==> src/rtl/seg7_pkg.sv <==
// Shared seven-segment definitions: active-high glyph table and pattern decoder.
// Segment bit order is g f e d c b a, MSB to LSB.
package seg7_pkg;

  typedef logic [6:0] seg_t;

  typedef struct packed {
    logic       legal;
    logic       blank;
    logic [3:0] nibble;
  } seg_dec_t;

  localparam seg_t SEG_BLANK = 7'h00;

  localparam seg_t SEG_GLYPH [16] = '{
    7'h3F, 7'h06, 7'h5B, 7'h4F, 7'h66, 7'h6D, 7'h7D, 7'h07,
    7'h7F, 7'h6F, 7'h77, 7'h7C, 7'h39, 7'h5E, 7'h79, 7'h71
  };

  // Illegal patterns decode to legal=0, blank=0, nibble=0.
  function automatic seg_dec_t seg7_decode(input seg_t seg);
    seg_dec_t r;
    r = '0;
    if (seg == SEG_BLANK) r.blank = 1'b1;
    for (int i = 0; i < 16; i++) begin
      if (seg == SEG_GLYPH[i]) begin
        r.legal  = 1'b1;
        r.nibble = i[3:0];
      end
    end
    return r;
  endfunction

endpackage

==> src/rtl/seg7_readback_if.sv <==
// Change-event stream of the segment readback block (valid/ready).
interface seg7_readback_if;
  logic       ev_valid;
  logic       ev_ready;
  logic [2:0] ev_idx;
  logic [3:0] ev_val;
  logic       ev_blank;
  logic       ev_illegal;

  modport master (output ev_valid, ev_idx, ev_val, ev_blank, ev_illegal, input ev_ready);
  modport slave  (input ev_valid, ev_idx, ev_val, ev_blank, ev_illegal, output ev_ready);
endinterface

==> src/rtl/seg7_digit_filter.sv <==
// Per-digit glitch filter: a pattern must be seen STABLE_CYCLES times in a row
// before it replaces the committed pattern.
module seg7_digit_filter
  import seg7_pkg::*;
#(
  parameter int STABLE_CYCLES = 4
) (
  input  logic clk,
  input  logic reset_n,
  input  seg_t sample,
  output seg_t committed,
  output logic commit
);

  localparam logic [7:0] CNT_MAX = 8'(STABLE_CYCLES);

  seg_t       last;
  logic [7:0] cnt;

  // Fires on the STABLE_CYCLES-1 -> STABLE_CYCLES step only, so a pattern that
  // re-stabilises to the already committed value stays silent.
  assign commit = (sample == last) && (cnt == CNT_MAX - 8'd1) && (sample != committed);

  always_ff @(posedge clk or negedge reset_n) begin
    if (!reset_n) begin
      last      <= SEG_BLANK;
      cnt       <= '0;
      committed <= SEG_BLANK;
    end else begin
      last <= sample;
      if (sample != last)     cnt <= 8'd1;
      else if (cnt != CNT_MAX) cnt <= cnt + 8'd1;
      if (commit) committed <= sample;
    end
  end

endmodule

==> src/rtl/seg7_readback.sv <==
// Recovers hex nibbles from active-low HEX segment buses and reports every
// committed change on a valid/ready event stream.
//
// state | meaning
// IDLE  | no event presented, waiting for a pending digit
// HOLD  | event register valid, waiting for ev_ready
module seg7_readback
  import seg7_pkg::*;
#(
  parameter int NUM_DIGITS    = 6,
  parameter int STABLE_CYCLES = 4
) (
  input  logic                    clk,
  input  logic                    reset_n,
  input  logic [7*NUM_DIGITS-1:0] hex_in,
  output logic [4*NUM_DIGITS-1:0] digit_val,
  output logic [NUM_DIGITS-1:0]   digit_ok,
  output logic                    err_sticky,
  input  logic                    err_clr,
  seg7_readback_if.master         ev
);

  localparam logic IDLE = 1'b0;
  localparam logic HOLD = 1'b1;

  // Synchroniser resets to all-ones so the first samples read as blank.
  logic [7*NUM_DIGITS-1:0] hex_sync1, hex_sync2;
  seg_t                    sample    [NUM_DIGITS];
  seg_t                    committed [NUM_DIGITS];
  logic [NUM_DIGITS-1:0]   commit;
  logic [NUM_DIGITS-1:0]   pending;
  logic [NUM_DIGITS-1:0]   sel_mask;
  logic [2:0]              sel_idx;
  seg_t                    sel_seg;
  seg_dec_t                sel_dec;
  logic                    ill_commit;
  logic                    load;
  logic                    state;

  logic [2:0] ev_idx_r;
  logic [3:0] ev_val_r;
  logic       ev_blank_r, ev_illegal_r;

  always_ff @(posedge clk or negedge reset_n) begin
    if (!reset_n) begin
      hex_sync1 <= '1;
      hex_sync2 <= '1;
    end else begin
      hex_sync1 <= hex_in;
      hex_sync2 <= hex_sync1;
    end
  end

  for (genvar k = 0; k < NUM_DIGITS; k++) begin : g_digit
    assign sample[k] = ~hex_sync2[7*k +: 7];

    seg7_digit_filter #(.STABLE_CYCLES(STABLE_CYCLES)) u_filter (
      .clk       (clk),
      .reset_n   (reset_n),
      .sample    (sample[k]),
      .committed (committed[k]),
      .commit    (commit[k])
    );
  end

  always_comb begin
    seg_dec_t d;
    seg_dec_t n;
    digit_val  = '0;
    digit_ok   = '0;
    ill_commit = 1'b0;
    for (int k = 0; k < NUM_DIGITS; k++) begin
      d = seg7_decode(committed[k]);
      n = seg7_decode(sample[k]);
      digit_val[4*k +: 4] = d.legal ? d.nibble : 4'h0;
      digit_ok[k]         = d.legal;
      if (commit[k] && !n.legal && !n.blank) ill_commit = 1'b1;
    end
  end

  // Lowest pending index wins; scanning downward leaves the lowest last.
  always_comb begin
    sel_idx  = '0;
    sel_seg  = SEG_BLANK;
    sel_mask = '0;
    for (int k = NUM_DIGITS - 1; k >= 0; k--) begin
      if (pending[k]) begin
        sel_idx     = 3'(k);
        sel_seg     = committed[k];
        sel_mask    = '0;
        sel_mask[k] = 1'b1;
      end
    end
  end

  assign sel_dec = seg7_decode(sel_seg);
  assign load    = (|pending) && ((state == IDLE) || ev.ev_ready);

  always_ff @(posedge clk or negedge reset_n) begin
    if (!reset_n) begin
      pending      <= '0;
      err_sticky   <= 1'b0;
      state        <= IDLE;
      ev_idx_r     <= '0;
      ev_val_r     <= '0;
      ev_blank_r   <= 1'b0;
      ev_illegal_r <= 1'b0;
    end else begin
      // A commit landing on the digit being loaded keeps it pending.
      pending <= (pending & ~(load ? sel_mask : '0)) | commit;

      if (ill_commit)   err_sticky <= 1'b1;
      else if (err_clr) err_sticky <= 1'b0;

      case (state)
        IDLE:    if (load) state <= HOLD;
        HOLD:    if (ev.ev_ready && !load) state <= IDLE;
        default: state <= IDLE;
      endcase

      if (load) begin
        ev_idx_r     <= sel_idx;
        ev_val_r     <= sel_dec.legal ? sel_dec.nibble : 4'h0;
        ev_blank_r   <= sel_dec.blank;
        ev_illegal_r <= !sel_dec.legal && !sel_dec.blank;
      end
    end
  end

  assign ev.ev_valid   = (state == HOLD);
  assign ev.ev_idx     = ev_idx_r;
  assign ev.ev_val     = ev_val_r;
  assign ev.ev_blank   = ev_blank_r;
  assign ev.ev_illegal = ev_illegal_r;

endmodule

==> src/flat_wrapper.sv <==
// flat-port wrapper written by rule: the top's interface ports become plain ports
module seg7_readback_flat import seg7_pkg::*;
#(
  parameter int NUM_DIGITS    = 6,
  parameter int STABLE_CYCLES = 4
)
  (clk, reset_n, hex_in, digit_val, digit_ok, err_sticky, err_clr, ev_ev_valid, ev_ev_idx, ev_ev_val, ev_ev_blank, ev_ev_illegal, ev_ev_ready);
  seg7_readback_if ev_i ();
  input  logic clk;
  input  logic reset_n;
  input  logic [7*NUM_DIGITS-1:0] hex_in;
  output logic [4*NUM_DIGITS-1:0] digit_val;
  output logic [NUM_DIGITS-1:0] digit_ok;
  output logic err_sticky;
  input  logic err_clr;
  output wire logic [$bits(ev_i.ev_valid)-1:0] ev_ev_valid;
  output wire logic [$bits(ev_i.ev_idx)-1:0] ev_ev_idx;
  output wire logic [$bits(ev_i.ev_val)-1:0] ev_ev_val;
  output wire logic [$bits(ev_i.ev_blank)-1:0] ev_ev_blank;
  output wire logic [$bits(ev_i.ev_illegal)-1:0] ev_ev_illegal;
  input wire logic [$bits(ev_i.ev_ready)-1:0] ev_ev_ready;
  assign ev_ev_valid = ev_i.ev_valid;
  assign ev_ev_idx = ev_i.ev_idx;
  assign ev_ev_val = ev_i.ev_val;
  assign ev_ev_blank = ev_i.ev_blank;
  assign ev_ev_illegal = ev_i.ev_illegal;
  assign ev_i.ev_ready = ev_ev_ready;
  seg7_readback #(.NUM_DIGITS(NUM_DIGITS), .STABLE_CYCLES(STABLE_CYCLES)) u_core (.clk(clk), .reset_n(reset_n), .hex_in(hex_in), .digit_val(digit_val), .digit_ok(digit_ok), .err_sticky(err_sticky), .err_clr(err_clr), .ev(ev_i));
endmodule
==> config.mk <==
export PLATFORM = asap7
export DESIGN_NAME = seg7_readback_flat
export DESIGN_NICKNAME = d
export VERILOG_FILES = /design/src/rtl/seg7_pkg.sv /design/src/rtl/seg7_readback_if.sv /design/src/rtl/seg7_digit_filter.sv /design/src/rtl/seg7_readback.sv /design/src/flat_wrapper.sv
export SDC_FILE = /design/constraint.sdc
export NUM_CORES = 1
export LEC_CHECK = 0
export BUFFER_PORTS_ARGS = -buffer_cell BUFx2_ASAP7_75t_R
export CORE_UTILIZATION = 41
export CORNER = BC
export DETAILED_ROUTE_END_ITERATION = 10
export GPL_TIMING_DRIVEN = 0
export PLACE_DENSITY = 0.73
export SYNTH_ARGS = -nofsm -noshare
export SYNTH_HDL_FRONTEND = slang
export SYNTH_SLANG_ARGS = --single-unit
==> constraint.sdc <==
# times in ps, capacitances in fF
create_clock -name clk -period 235 [get_ports clk]
set_input_delay 0 -clock clk [delete_from_list [all_inputs] [get_ports clk]]
set_output_delay 0 -clock clk [all_outputs]
set_load 1 [all_outputs]
**Yosys cells after proc, flatten, opt, wreduce, memory -nomap -nowiden**

Index checks and enable logic that the tools add are counted.

- Bits in registers: 233
- Bits in latches: 0
- RAM bits: 0
- ROM bits: 0
- Memories kept: 0

- Add/subtract/negate cells: 6
- $mul: 0
- Div/mod/pow operators: 0
- Order comparisons: 0
- Eq/ne operators: 238
- Shifts and indexed selects: 0
- Mux-type cells: 369
- Bitwise gates (word level): 10
- Reductions and logical operators: 58

Operators with widths:

| kind | count |
|---|---|
| $eq 7x7->1 const B | 156 |
| $mux 4 | 63 |
| $mux 1 | 232 |
| $eq 7x3->1 const B | 26 |
| $eq 7x6->1 const B | 26 |
| $mux 3 | 34 |
| $mux 8 | 12 |
| $ne 7x7->1 | 12 |
| $logic_not 7->1 | 7 |
| $add 8x1->8 const B | 6 |
| $eq 8x2->1 const B | 6 |
| $ne 8x3->1 const B | 6 |
| $eq 7x7->1 | 6 |
| $mux 6 | 7 |
| $mux 7 | 6 |
| $not 7->7 | 6 |
| $mux 2 | 14 |
| $logic_and 1x1->1 | 27 |
| $logic_not 1->1 | 15 |
| $reduce_bool 2->1 | 7 |
| $and 6x6->6 | 1 |
| $not 6->6 | 1 |
| $or 6x6->6 | 1 |
| $reduce_or 6->1 | 1 |
| other kinds (3) | 3 |

**Logic depth before layout (Yosys ltp)**

Gate-level depths: netlist (run 1).

- Depth after elaboration: 28
- Gate-level depth with buffers: 11
- Depth with buffers taken out: 8

**By module**

Synthesis (run 1) repeated with hierarchy kept, for this count alone.

- Cells, all modules: 1289
- Area, all modules: 188.199 µm²

Modules (own cells, without submodules):

| module | times used | cells an instance | area each (µm²) | sequential area each (µm²) |
|---|---|---|---|---|
| seg7_readback | 1 | 701 | 91.504 | 38.287 |
| seg7_digit_filter (u_core.g_digit[1].u_filter ...) | 5 | 98 | 16.111 | 8.340 |
| seg7_digit_filter (u_core.g_digit[0].u_filter) | 1 | 98 | 16.140 | 8.340 |

**Least setup slack after synthesis (run 1)**

OpenSTA, ideal clock, no wires.

- Path kind: flip-flop to flip-flop
- Start: register u_core.pending[2]
- End: register u_core.ev_val_r[3] (netlist: u_core.ev.ev_val[3])
- Arrival time: 256.0 ps
- Path slack: -36.1 ps
- Cell stages (with the launch flop): 10
- Clock period less this slack: 271.1 ps
- Path through: DFFASRHQNx1 BUFx6f OR2x2 OA211x2 AND3x1 OR4x1 OR5x1 OA211x2 AND3x1 AOI21x1

- Longest elaborated chain between the ends: 21
- Elaborated cells on any way between the ends: 46
- Those cells by class: eq/ne: 16; mux: 28; reduce/logical: 2

Ends and longest elaborated chain:

| item | line | text |
|---|---|---|
| start, declared | seg7_readback.sv:31 | `logic [NUM_DIGITS-1:0] pending;` |
| start signal, assigned | seg7_readback.sv:110 | `pending <= (pending & ~(load ? sel_mask : '0)) \| commit;` |
| $mux 7 (3 in series) | seg7_readback.sv:87 | `if (pending[k]) begin` |
| $eq 7x6->1 | seg7_pkg.sv:26 | `if (seg == SEG_GLYPH[i]) begin` |
| $mux 1 (16 in series) | seg7_pkg.sv:26 |  |
| $mux 4 | seg7_readback.sv:123 | `ev_val_r <= sel_dec.legal ? sel_dec.nibble : 4'h0;` |
| end signal, assigned | seg7_readback.sv:123 |  |
| end, declared | seg7_readback.sv:41 | `logic [3:0] ev_val_r;` |

Several ways; a longest one is shown, not always the timed one.
A chain may end at the register's enable or synchronous reset.

**Worst setup path after layout (run 1)**

- Start: register u_core.pending[2]
- End: register u_core.ev_val_r[0] (netlist: u_core.ev.ev_val[0])

The elaborated chain is that of the path after synthesis.

==> qor.txt, run 1 <==
Clock transition at the registers of the reported paths = 17 ps
Initial core utilization = 0.4146
Layout Skew = 7.374 ps
GRT Overall Usage = 0.08625
Sink Count = 233
Global-route wire length before repair = 6550 um
HP Class = in2reg
# diodes = 0
Worst reg2reg path depth = 11
Antenna-violating nets left = 0
Ys Warns = 1
Largest net degree at the start of global routing = 91
Post-synthesis cell count = 1304
Die X = 23.53 um
WL M4 = 357 um
Initial DRC Count = 416
# rows = 79
CP required = 282 ps
R2R Setup Slk = -40 ps
RSZ-0062 raised after global routing = yes
Achievable Freq = 3636 MHz
DP HPWL = 2509 um
Skew-Pair Late Insertion Delay = 66 ps
Area post-placement = 212.9 sq um
Library cells used by synthesis = 42
Final max-slew violation count = 0
Setup crit end kind = register
DR pass1 iterations = 4
Worst vdd ir = 7.076 mV
Fin Setup TNS = -689.8 ps
# Max-Cap Violations = 0
Worst Path Max Fanout = 8
CTS Buf Count = 14
Die ar. = 553.6 sq um
Mapped Area = 190.1 sq um
CP Cell Sequence = BUFx6f > BUFx3 > NAND2x2 > OR3x4 > AND3x1 > OR4x1 > OR3x1 > OR4x1 > BUFx3 > AND5x1 > AOI21x1
Status = finished with violations
Delay of the slowest cell on the worst path = 43 ps
Worst Path Arrival = 322 ps
Hold path cells = 7
Yosys reg bits = 233
Die span in y = 23.53 um
Slowest stage cell, crit path = DFFASRHQNx1
Core ar. = 458.4 sq um
Share of cells above drive strength 1 = 0.4828
Static leakage = 180.5 nW
Max Buffers Root-to-Sink = 3
Final nets = 2163
Syn avg cell area = 0.1457 sq um
Final hold vios = 0
CP Class = reg2reg
Min-delay src = hex_in[14]
Setup violations, final = 48
R2R Path Start = u_core.pending[2]
Final WS setup = -40.00 ps
Min cycle time layout = 275.0 ps
Htree depth = 1
Failing checks = setup timing
Ys async rst share = 1.000
Main synth FF type = DFFASRHQNx1
Tot Pwr = 2.965 mW
DRT M2 WL = 1437 um
Seq/Total Area, Yosys = 0.4647
Via count = 15252
# DRC = 0
Final Cycle Share = 1.170
Design area = 266.7 sq um
GRT Residual Overflow = 0
Worst-margin pin slew = 275.0 ps
P per Cell Area = 11120 nW/um^2
FF-to-FF End = u_core.ev.ev_val[0]
Vias in the first global route = 14026
Port bufs = 86
Layout area overhead = 40.31%
TritonCTS clock tree = done
Placer Congestion = 0.5883
Drt wl/cell = 1.809 um
Root buffer cell = BUFx8
Final WL = 4129 um
Critical Path Start Type = register
I/O pin count = 87
Rel. slew slack = 0.1405
Via density = 6.681
DR WL M3 = 2238 um
Hold path endpoint = u_core.hex_sync1[14]
critical path, delay by kind of cell, from the launching register on:
family	cells	cell delay, ps
simple gates	7	159
compound gates	1	9
buf+inv	3	47
flops	1	43
metrics by stage:
step | hold slack (ps) | cells | util | setup slack [ps]
after floorplan | -25.79 | 1536 | - | -29.30
after global placement | 1.090 | 1780 | 0.4629 | -245.0
after detailed placement | 1.111 | 1782 | 0.4645 | -49.77
after CTS | 0.7736 | 2231 | 0.5659 | -39.99
after global routing | 2.070 | 2283 | 0.5817 | -46.78
final | 3.530 | 2283 | 0.5817 | -40.00
worst max path at each step:
stage          cells past startpoint                 from             endpoint  slack (ps)
2_1_floorplan                      9    u_core.pending[2]  u_core.ev.ev_val[3]         -29
3_3_place_gp                       1              reset_n  u_core.hex_sync1[2]        -245
3_5_place_dp                      10  u_core.hex_sync2[1]    u_core.err_sticky         -50
4_1_cts                           10    u_core.pending[2]  u_core.ev.ev_val[3]         -40
5_1_grt                           11    u_core.pending[2]  u_core.ev.ev_val[0]         -47
6_report                          11    u_core.pending[2]  u_core.ev.ev_val[0]         -40
layout by cell type, fill, tap and decap left out, types with 6 or more instances in the layout:
cell,netlist,routed
NAND2x2,0,13
NAND3x1,9,6
INVx1,155,131
AND3x1,90,88
AND2x4,0,6
BUFx2,69,335
BUFx16f,0,14
TIEHIx1,1,233
AND5x1,24,17
OR4x1,36,34
BUFx3,8,218
OR5x1,15,15
XNOR2x2,46,46
NAND2x1,85,73
XOR2x2,58,58
OA21x2,63,63
NOR2x2,0,11
AND4x1,49,48
AND2x2,36,30
BUFx12f,0,10
INVx2,1,19
OAI21x1,21,21
AO32x1,11,11
AO21x1,75,74
AND5x2,0,7
DFFASRHQNx1,233,233
BUFx6f,3,76
OA211x2,20,20
INVx3,0,6
OR3x1,60,60
AOI21x1,15,15
OR3x4,7,7
OR2x2,43,42
NOR2x1,36,25
power by group:
group          internal [mW]  switching (mW)  leakage [nW]
sequential              1.14          0.0463          26.0
combinational          0.332           0.283           149
clock                  0.608           0.554          5.36
total                   2.08           0.883           181
Yosys cell counts, types with 24 or more instances:
cell type,number,share of area
DFFASRHQNx1,233,0.46
INVx1,155,0.036
AND3x1,90,0.041
NAND2x1,85,0.039
AO21x1,75,0.035
BUFx2,69,0.026
OA21x2,63,0.034
OR3x1,60,0.028
XOR2x2,58,0.049
AND4x1,49,0.026
XNOR2x2,46,0.039
OR2x2,43,0.020
AND2x2,36,0.017
NOR2x1,36,0.017
OR4x1,36,0.019
AND5x1,24,0.015
timing repair:
| item | in CTS | in global routing |
|---|---|---|
| setup buffers | 157 | 62 |
| setup endpoints to repair | 81 | 74 |
| endpoints found under the hold margin | 198 | 0 |
| cloned | 1 | 1 |
| hold buffers | 267 | 0 |
| pin swaps | 69 | 68 |
| resized for setup | 201 | 68 |
state kept, by name (all words and copies together), names as in the netlist, 3 cells and up:
name and flops:
u_core.pending 6, u_core.hex_sync1 42, u_core.ev.ev_idx 3, u_core.g_digit.u_filter.committed 42, u_core.g_digit.u_filter.cnt 48, u_core.ev.ev_val 4
u_core.g_digit.u_filter.last 42, u_core.hex_sync2 42
cell families after synthesis:
logic type / synth area share
buf+inv: 0.07012
flops: 0.4647
other cells: 0.0002301
compound gates: 0.1289
xor+xnor: 0.08776
simple gates: 0.2483
per-layer routing:
metal / vias to the layer above / GRT usage / share of wire
M1: 5832 / - / -
M2: 8440 / 0.1962 / 0.35
M4: 93 / 0.01189 / 0.086
M7: - / 0 / 0
M3: 883 / 0.1937 / 0.54
M5: 2 / 0.01564 / 0.023
M6: 2 / 0 / 0
area by class of cell:
cell class | instances | area, sq um
well taps | 158 | 4.607
repair buffers | 573 | 49.38
plain buffers | 74 | 9.127
fillers | 2167 | 191.8
clock inverters | 6 | 0.5832
inverters | 156 | 7.290
clock buffers | 18 | 4.957
flip-flops and latches | 233 | 88.33
tie cells | 233 | 10.19
multi-input cells | 832 | 92.19
(Power assumes the default switching activity.)
==> run 2, diff against run 1 <==
--- a/config.mk
+++ b/config.mk
@@ -6,11 +6,11 @@
 export NUM_CORES = 1
 export LEC_CHECK = 0
 export BUFFER_PORTS_ARGS = -buffer_cell BUFx2_ASAP7_75t_R
-export CORE_UTILIZATION = 41
+export CORE_UTILIZATION = 27
 export CORNER = BC
 export DETAILED_ROUTE_END_ITERATION = 10
 export GPL_TIMING_DRIVEN = 0
-export PLACE_DENSITY = 0.73
+export PLACE_DENSITY = 0.56
 export SYNTH_ARGS = -nofsm -noshare
 export SYNTH_HDL_FRONTEND = slang
 export SYNTH_SLANG_ARGS = --single-unit
==> run 2 against run 1 <==
The run still ends with setup timing unresolved. Clock power grew 12%. Die area is 47% higher. Final area increased by 1.3%. First-iteration DRC count shrank 17%. Register-to-register slack is essentially flat.
==> qor.txt, run 2 (synthesis results as in run 1) <==
Port bufs = 86 (unchanged)
Worst Path Arrival = 325 ps (was 322 ps)
Worst Path Max Fanout = 8 (unchanged)
Core ar. = 693.0 sq um (was 458.4 sq um)
Antenna-violating nets left = 0 (unchanged)
Largest net degree at the start of global routing = 82 (was 91)
Clock transition at the registers of the reported paths = 13 ps (was 17 ps)
Initial core utilization = 0.2742 (was 0.4146)
Skew-Pair Late Insertion Delay = 68 ps (was 66 ps)
Via density = 6.306 (was 6.681)
Fin Setup TNS = -714.2 ps (was -689.8 ps)
I/O pin count = 87 (unchanged)
Tot Pwr = 3.108 mW (was 2.965 mW)
Drt wl/cell = 1.798 um (was 1.809 um)
Failing checks = setup timing (unchanged)
Die span in y = 28.53 um (was 23.53 um)
Final Cycle Share = 1.172 (was 1.170)
Inst Count DP = 1868 (was 1782)
Htree depth = 1 (unchanged)
Placer Congestion = 0.5321 (was 0.5883)
Share of cells above drive strength 1 = 0.4839 (was 0.4828)
Min cycle time layout = 275.4 ps (was 275.0 ps)
Setup violations, final = 47 (was 48)
Static leakage = 179.9 nW (was 180.5 nW)
Vias in the first global route = 14210 (was 14026)
Via count = 15021 (was 15252)
Max Buffers Root-to-Sink = 3 (unchanged)
Final WL = 4282 um (was 4129 um)
Max FFs per register = 48 (unchanged)
GRT Overall Usage = 0.06151 (was 0.08625)
# Max-Cap Violations = 0 (unchanged)
Status = finished with violations (unchanged)
Critical Path Start Type = register (unchanged)
# rows = 97 (was 79)
# diodes = 0 (unchanged)
Most frequent cells in the layout = BUFx2 (365), DFFASRHQNx1 (233), TIEHIx1 (233), BUFx3 (200), INVx1 (133) (was BUFx2 (335), DFFASRHQNx1 (233), TIEHIx1 (233), BUFx3 (218), INVx1 (131))
Final hold vios = 0 (unchanged)
Cell Count, Final, Fillers Out = 2382 (was 2283)
CP Class = reg2reg (unchanged)
Setup crit end kind = register (unchanged)
Sink Count = 233 (unchanged)
Achievable Freq = 3631 MHz (was 3636 MHz)
Final nets = 2175 (was 2163)
TritonCTS clock tree = done (unchanged)
Worst vdd ir = 5.985 mV (was 7.076 mV)
Worst-margin pin slew = 230.3 ps (was 275.0 ps)
CP required = 285 ps (was 282 ps)
P per Cell Area = 11510 nW/um^2 (was 11120 nW/um^2)
DP HPWL = 2818 um (was 2509 um)
Root buffer cell = BUFx8 (unchanged)
RSZ-0062 raised after global routing = yes (unchanged)
Layout area overhead = 42.13% (was 40.31%)
Final WS setup = -40.42 ps (was -40.00 ps)
CTS Buf Count = 16 (was 14)
Layout Skew = 7.113 ps (was 7.374 ps)
Final Core Density = 0.3898 (was 0.5817)
Die X = 28.53 um (was 23.53 um)
# DRC = 0 (unchanged)
Final max-slew violation count = 0 (unchanged)
Largest Register = u_core.g_digit.u_filter.cnt (unchanged)
Initial DRC Count = 345 (was 416)
HP Class = in2async (was in2reg)
Commonest non-fill, non-tap cell in the layout = BUFx2 (unchanged)
DR pass1 iterations = 4 (unchanged)
GRT Residual Overflow = 0 (unchanged)
Rel. slew slack = 0.2803 (was 0.1405)
Global-route wire length before repair = 6824 um (was 6550 um)
Die ar. = 814.0 sq um (was 553.6 sq um)
-- run 2: worst paths after layout --
path,start,end,slack (ps),cells past startpoint
min in group clk,hex_in[3],u_core.hex_sync1[3],5,7
max in group asynchronous,reset_n,u_core.hex_sync1[19],63,6
max,u_core.pending[2],u_core.ev.ev_val[3],-40,10
max reg2reg,u_core.pending[2],u_core.ev.ev_val[3],-40,10
min reg2reg,u_core.hex_sync2[37],u_core.g_digit[5].u_filter.last[2],24,0
min,reset_n,u_core.g_digit[1].u_filter.cnt[5],4,5
-- run 2: layout make-up --
cell class	count	area [sq um]
Tie cell	233	10.19
Sequential cell	233	88.33
Inverter	156	7.217
Clock inverter	5	1.050
Clock buffer	23	5.861
Fill cell	3292	422.9
Tap cell	243	7.086
Timing Repair Buffer	585	49.98
Multi-Input combinational cell	831	91.40
Buffer	73	8.996
-- run 2: stage by stage --
stage | cell area (sq um) | hold slack [ps] | worst slack, ps
6_report | 270.1 | 4.189 | -40.42
5_1_grt | 270.1 | 0.8888 | -44.92
4_1_cts | 265.4 | 0.03472 | -39.19
3_5_place_dp | 215.7 | 1.125 | -47.07
3_3_place_gp | 214.7 | 1.121 | -257.2
2_1_floorplan | 201.3 | -25.79 | -29.30
-- run 2: critical path, stage by stage, from the launching register on --
cell,delay [ps]
DFFASRHQNx1,43
BUFx3,18
BUFx6f,14
OR2x2,16
OA211x2,26
AND3x1,13
OR4x1,37
OR5x1,38
OA211x2,29
AND3x1,15
AOI21x1,9
-- run 2: metal layers --
layer	GRT usage	wire (um)	up-vias
M7	0	0	-
M6	0	0	0
M5	0.01110	114	0
M4	0.01230	281	90
M3	0.1325	2206	662
M2	0.1418	1679	8413
M1	-	-	5856
-- run 2: report_power, final --
part	internal, mW	switching (mW)	total (mW)	leakage, nW
clock network	0.710	0.586	1.30	6.30
registers	1.14	0.0474	1.19	26.0
logic	0.333	0.288	0.621	148
total	2.19	0.922	3.11	180
-- run 2: timing repair --
item                       in CTS  in global routing
pin swaps                      78                 59
setup endpoints to repair      84                 82
hold endpoints to repair      268                  0
cloned                          2                  1
setup buffers                 159                 44
hold buffers                  293                  0
gates resized for setup       199                 49
==> run 3, diff against run 2 <==
--- a/config.mk
+++ b/config.mk
@@ -6,11 +6,14 @@
 export NUM_CORES = 1
 export LEC_CHECK = 0
 export BUFFER_PORTS_ARGS = -buffer_cell BUFx2_ASAP7_75t_R
+export CELL_PAD_IN_SITES_DETAIL_PLACEMENT = 0
+export CELL_PAD_IN_SITES_GLOBAL_PLACEMENT = 1
 export CORE_UTILIZATION = 27
 export CORNER = BC
+export CTS_BUF_LIST = BUFx16f_ASAP7_75t_R
 export DETAILED_ROUTE_END_ITERATION = 10
 export GPL_TIMING_DRIVEN = 0
-export PLACE_DENSITY = 0.56
+export PLACE_DENSITY = 0.63
 export SYNTH_ARGS = -nofsm -noshare
 export SYNTH_HDL_FRONTEND = slang
 export SYNTH_SLANG_ARGS = --single-unit
==> run 3 against run 2 <==
The run still ends with setup timing unresolved. Clock power down 9%. Critical path depth fell by 1. Global-route usage shrank 0.064 points. Sequential power about the same. Final area decreased by 1.7%. Die area unchanged.
==> qor.txt, run 3 (synthesis results as in run 1) <==
Status = finished with violations (unchanged)
Failing checks = setup timing (unchanged)
Largest net degree at the start of global routing = 82 (unchanged)
Static leakage = 173.9 nW (was 179.9 nW)
Die ar. = 814.0 sq um (unchanged)
Design area = 265.4 sq um (was 270.1 sq um)
Drt wl/cell = 1.811 um (was 1.798 um)
TritonCTS clock tree = done (unchanged)
Register area = 88.33 sq um (unchanged)
# DRC = 0 (unchanged)
Max FFs per register = 48 (unchanged)
Via density = 6.309 (was 6.306)
Port bufs = 86 (unchanged)
Final hold vios = 0 (unchanged)
Via count = 14775 (was 15021)
CP required = 274 ps (was 285 ps)
DR pass1 iterations = 4 (unchanged)
# Max-Cap Violations = 0 (unchanged)
Die X = 28.53 um (unchanged)
GRT Overall Usage = 0.06087 (was 0.06151)
Antenna-violating nets left = 0 (unchanged)
# rows = 97 (unchanged)
CP Cell Sequence = NAND3x2 > OR3x4 > AND3x1 > OR4x1 > BUFx3 > OR4x2 > OA211x2 > AND3x1 > AOI21x1 (was BUFx3 > BUFx6f > OR2x2 > OA211x2 > AND3x1 > OR4x1 > OR5x1 > OA211x2 > AND3x1 > AOI21x1)
Share of power burned in registers = 0.398 (was 0.383)
Multi-input gate area in the final layout = 91.78 sq um (was 91.40 sq um)
Critical Path Start Type = register (unchanged)
Critical path's most frequent cell = AND3x1
DP HPWL = 2774 um (was 2818 um)
Achievable Freq = 3655 MHz (was 3631 MHz)
Global-route wire length before repair = 6725 um (was 6824 um)
Layout Skew = 5.200 ps (was 7.113 ps)
P per Cell Area = 11240 nW/um^2 (was 11510 nW/um^2)
HP Class = in2reg (was in2async)
Die span in y = 28.53 um (unchanged)
# diodes = 0 (unchanged)
Layout area overhead = 39.65% (was 42.13%)
Combinational share of power = 0.205 (was 0.200)
CP Class = reg2reg (unchanged)
Area post-placement = 215.7 sq um (unchanged)
Worst-margin pin slew = 211.0 ps (was 230.3 ps)
Setup violations, final = 35 (was 47)
Final max-slew violation count = 0 (unchanged)
Max Buffers Root-to-Sink = 3 (unchanged)
Slowest stage cell, crit path = DFFASRHQNx1 (unchanged)
Setup crit end kind = register (unchanged)
Share of cells above drive strength 1 = 0.4736 (was 0.4839)
Final WL = 4241 um (was 4282 um)
Initial core utilization = 0.2742 (unchanged)
Largest Register = u_core.g_digit.u_filter.cnt (unchanged)
Vias in the first global route = 13681 (was 14210)
Min cycle time layout = 273.6 ps (was 275.4 ps)
Clock transition at the registers of the reported paths = 14 ps (was 13 ps)
R2R Setup Slk = -39 ps (was -40 ps)
Fill cell count = 3325 (was 3292)
Most frequent cells in the layout = BUFx2 (342), DFFASRHQNx1 (233), TIEHIx1 (233), BUFx3 (198), INVx1 (136) (was BUFx2 (365), DFFASRHQNx1 (233), TIEHIx1 (233), BUFx3 (200), INVx1 (133))
Sw Pwr = 0.9030 mW (was 0.9216 mW)
GRT Residual Overflow = 0 (unchanged)
I/O pin count = 87 (unchanged)
Skew-Pair Late Insertion Delay = 55 ps (was 68 ps)
Final WS setup = -38.59 ps (was -40.42 ps)
Worst Path Max Fanout = 8 (unchanged)
Worst vdd ir = 5.447 mV (was 5.985 mV)
Placer Congestion = 0.5586 (was 0.5321)
Sink Count = 233 (unchanged)
Clk pwr share = 0.397 (was 0.417)
Htree depth = 1 (unchanged)
Sw Ratio = 0.3027 (was 0.2965)
Root buffer cell = BUFx16f (was BUFx8)
Tot Pwr = 2.983 mW (was 3.108 mW)
RSZ-0062 raised after global routing = yes (unchanged)
Initial DRC Count = 332 (was 345)
Final nets = 2137 (was 2175)
Worst slack, placed = -53.63 ps (was -47.07 ps)
Rel. slew slack = 0.3405 (was 0.2803)
Pint = 2.080 mW (was 2.186 mW)
CTS Buf Count = 15 (was 16)
WHS = 2.678 ps (was 4.189 ps)
Core ar. = 693.0 sq um (unchanged)
Commonest non-fill, non-tap cell in the layout = BUFx2 (unchanged)
Final Cycle Share = 1.164 (was 1.172)
Worst Path Arrival = 313 ps (was 325 ps)
Delay of the slowest cell on the worst path = 59 ps (was 43 ps)
## run 3: changes by cell type in the layout (fill, tap and decap cells not counted), sizes merged
cell,change
BUF,-46
INV,+6
CKINVDC,-1
NAND2,+1
## run 3: critical path, delay by kind of cell (launching register included)
kind | cells | cell delay, ps
AOI/OAI and AO/OA | 2 | 38
DFF | 1 | 59
buffers and inverters | 1 | 16
and+or+nand+nor | 6 | 144
## run 3: repair_timing
action                                  in CTS  in global routing
endpoints found under the setup margin      84                 74
gates resized for setup                    174                 48
hold buffers                               262                  0
setup buffers                              146                 42
endpoints found under the hold margin      156                  0
gates cloned                                 7                  3
pin swaps                                   57                 60
## run 3: layout make-up
| class | instances | share of cell area |
|---|---|---|
| tie | 233 | 0.03840 |
| tap | 243 | 0.02670 |
| clock inverter | 10 | 0.003846 |
| inverter | 156 | 0.02697 |
| sequential | 233 | 0.3328 |
| multi-input combinational | 832 | 0.3458 |
| timing repair buffer | 546 | 0.1737 |
| buffer | 74 | 0.03368 |
| clock buffer | 15 | 0.01813 |
## run 3: power groups by stage
stage | Clock (mW) | Sequential, mW | Combinational (mW)
after floorplan | 0 | 1.21 | 0.344
after CTS | 1.21 | 1.19 | 0.608
after global placement | 0 | 1.23 | 0.457
after detailed placement | 0 | 1.22 | 0.468
final | 1.18 | 1.19 | 0.612
after global routing | 1.25 | 1.19 | 0.645
## run 3: final timing paths
check | cells past startpoint | to | from
max in group asynchronous | 7 | u_core.g_digit[1].u_filter.committed[3] | reset_n
worst min register to register | 0 | u_core.g_digit[2].u_filter.last[6] | u_core.hex_sync2[20]
worst min-delay path | 6 | u_core.err_sticky | err_clr
worst max register to register | 9 | u_core.ev.ev_val[3] | u_core.pending[4]
min in group asynchronous | 6 | u_core.g_digit[4].u_filter.last[3] | reset_n
worst max-delay path | 9 | u_core.ev.ev_val[3] | u_core.pending[4]
## run 3: through the flow
step | util | std cells | setup TNS [ps]
floorplan | - | 1536 | -280.5
finish | 0.3830 | 2342 | -478.0
global placement | 0.3098 | 1865 | -36456
CTS | 0.3767 | 2308 | -756.5
global route | 0.3830 | 2342 | -835.4
detailed placement | 0.3113 | 1868 | -906.0
## run 3: layer usage
layer / GRT usage / wire length, um / up-vias
M5: 0.01110 / 95 / 0
M4: 0.01159 / 267 / 90
M7: 0 / 0 / -
M6: 0 / 0 / 0
M2: 0.1462 / 1742 / 8351
M3: 0.1267 / 2135 / 555
M1: - / - / 5779
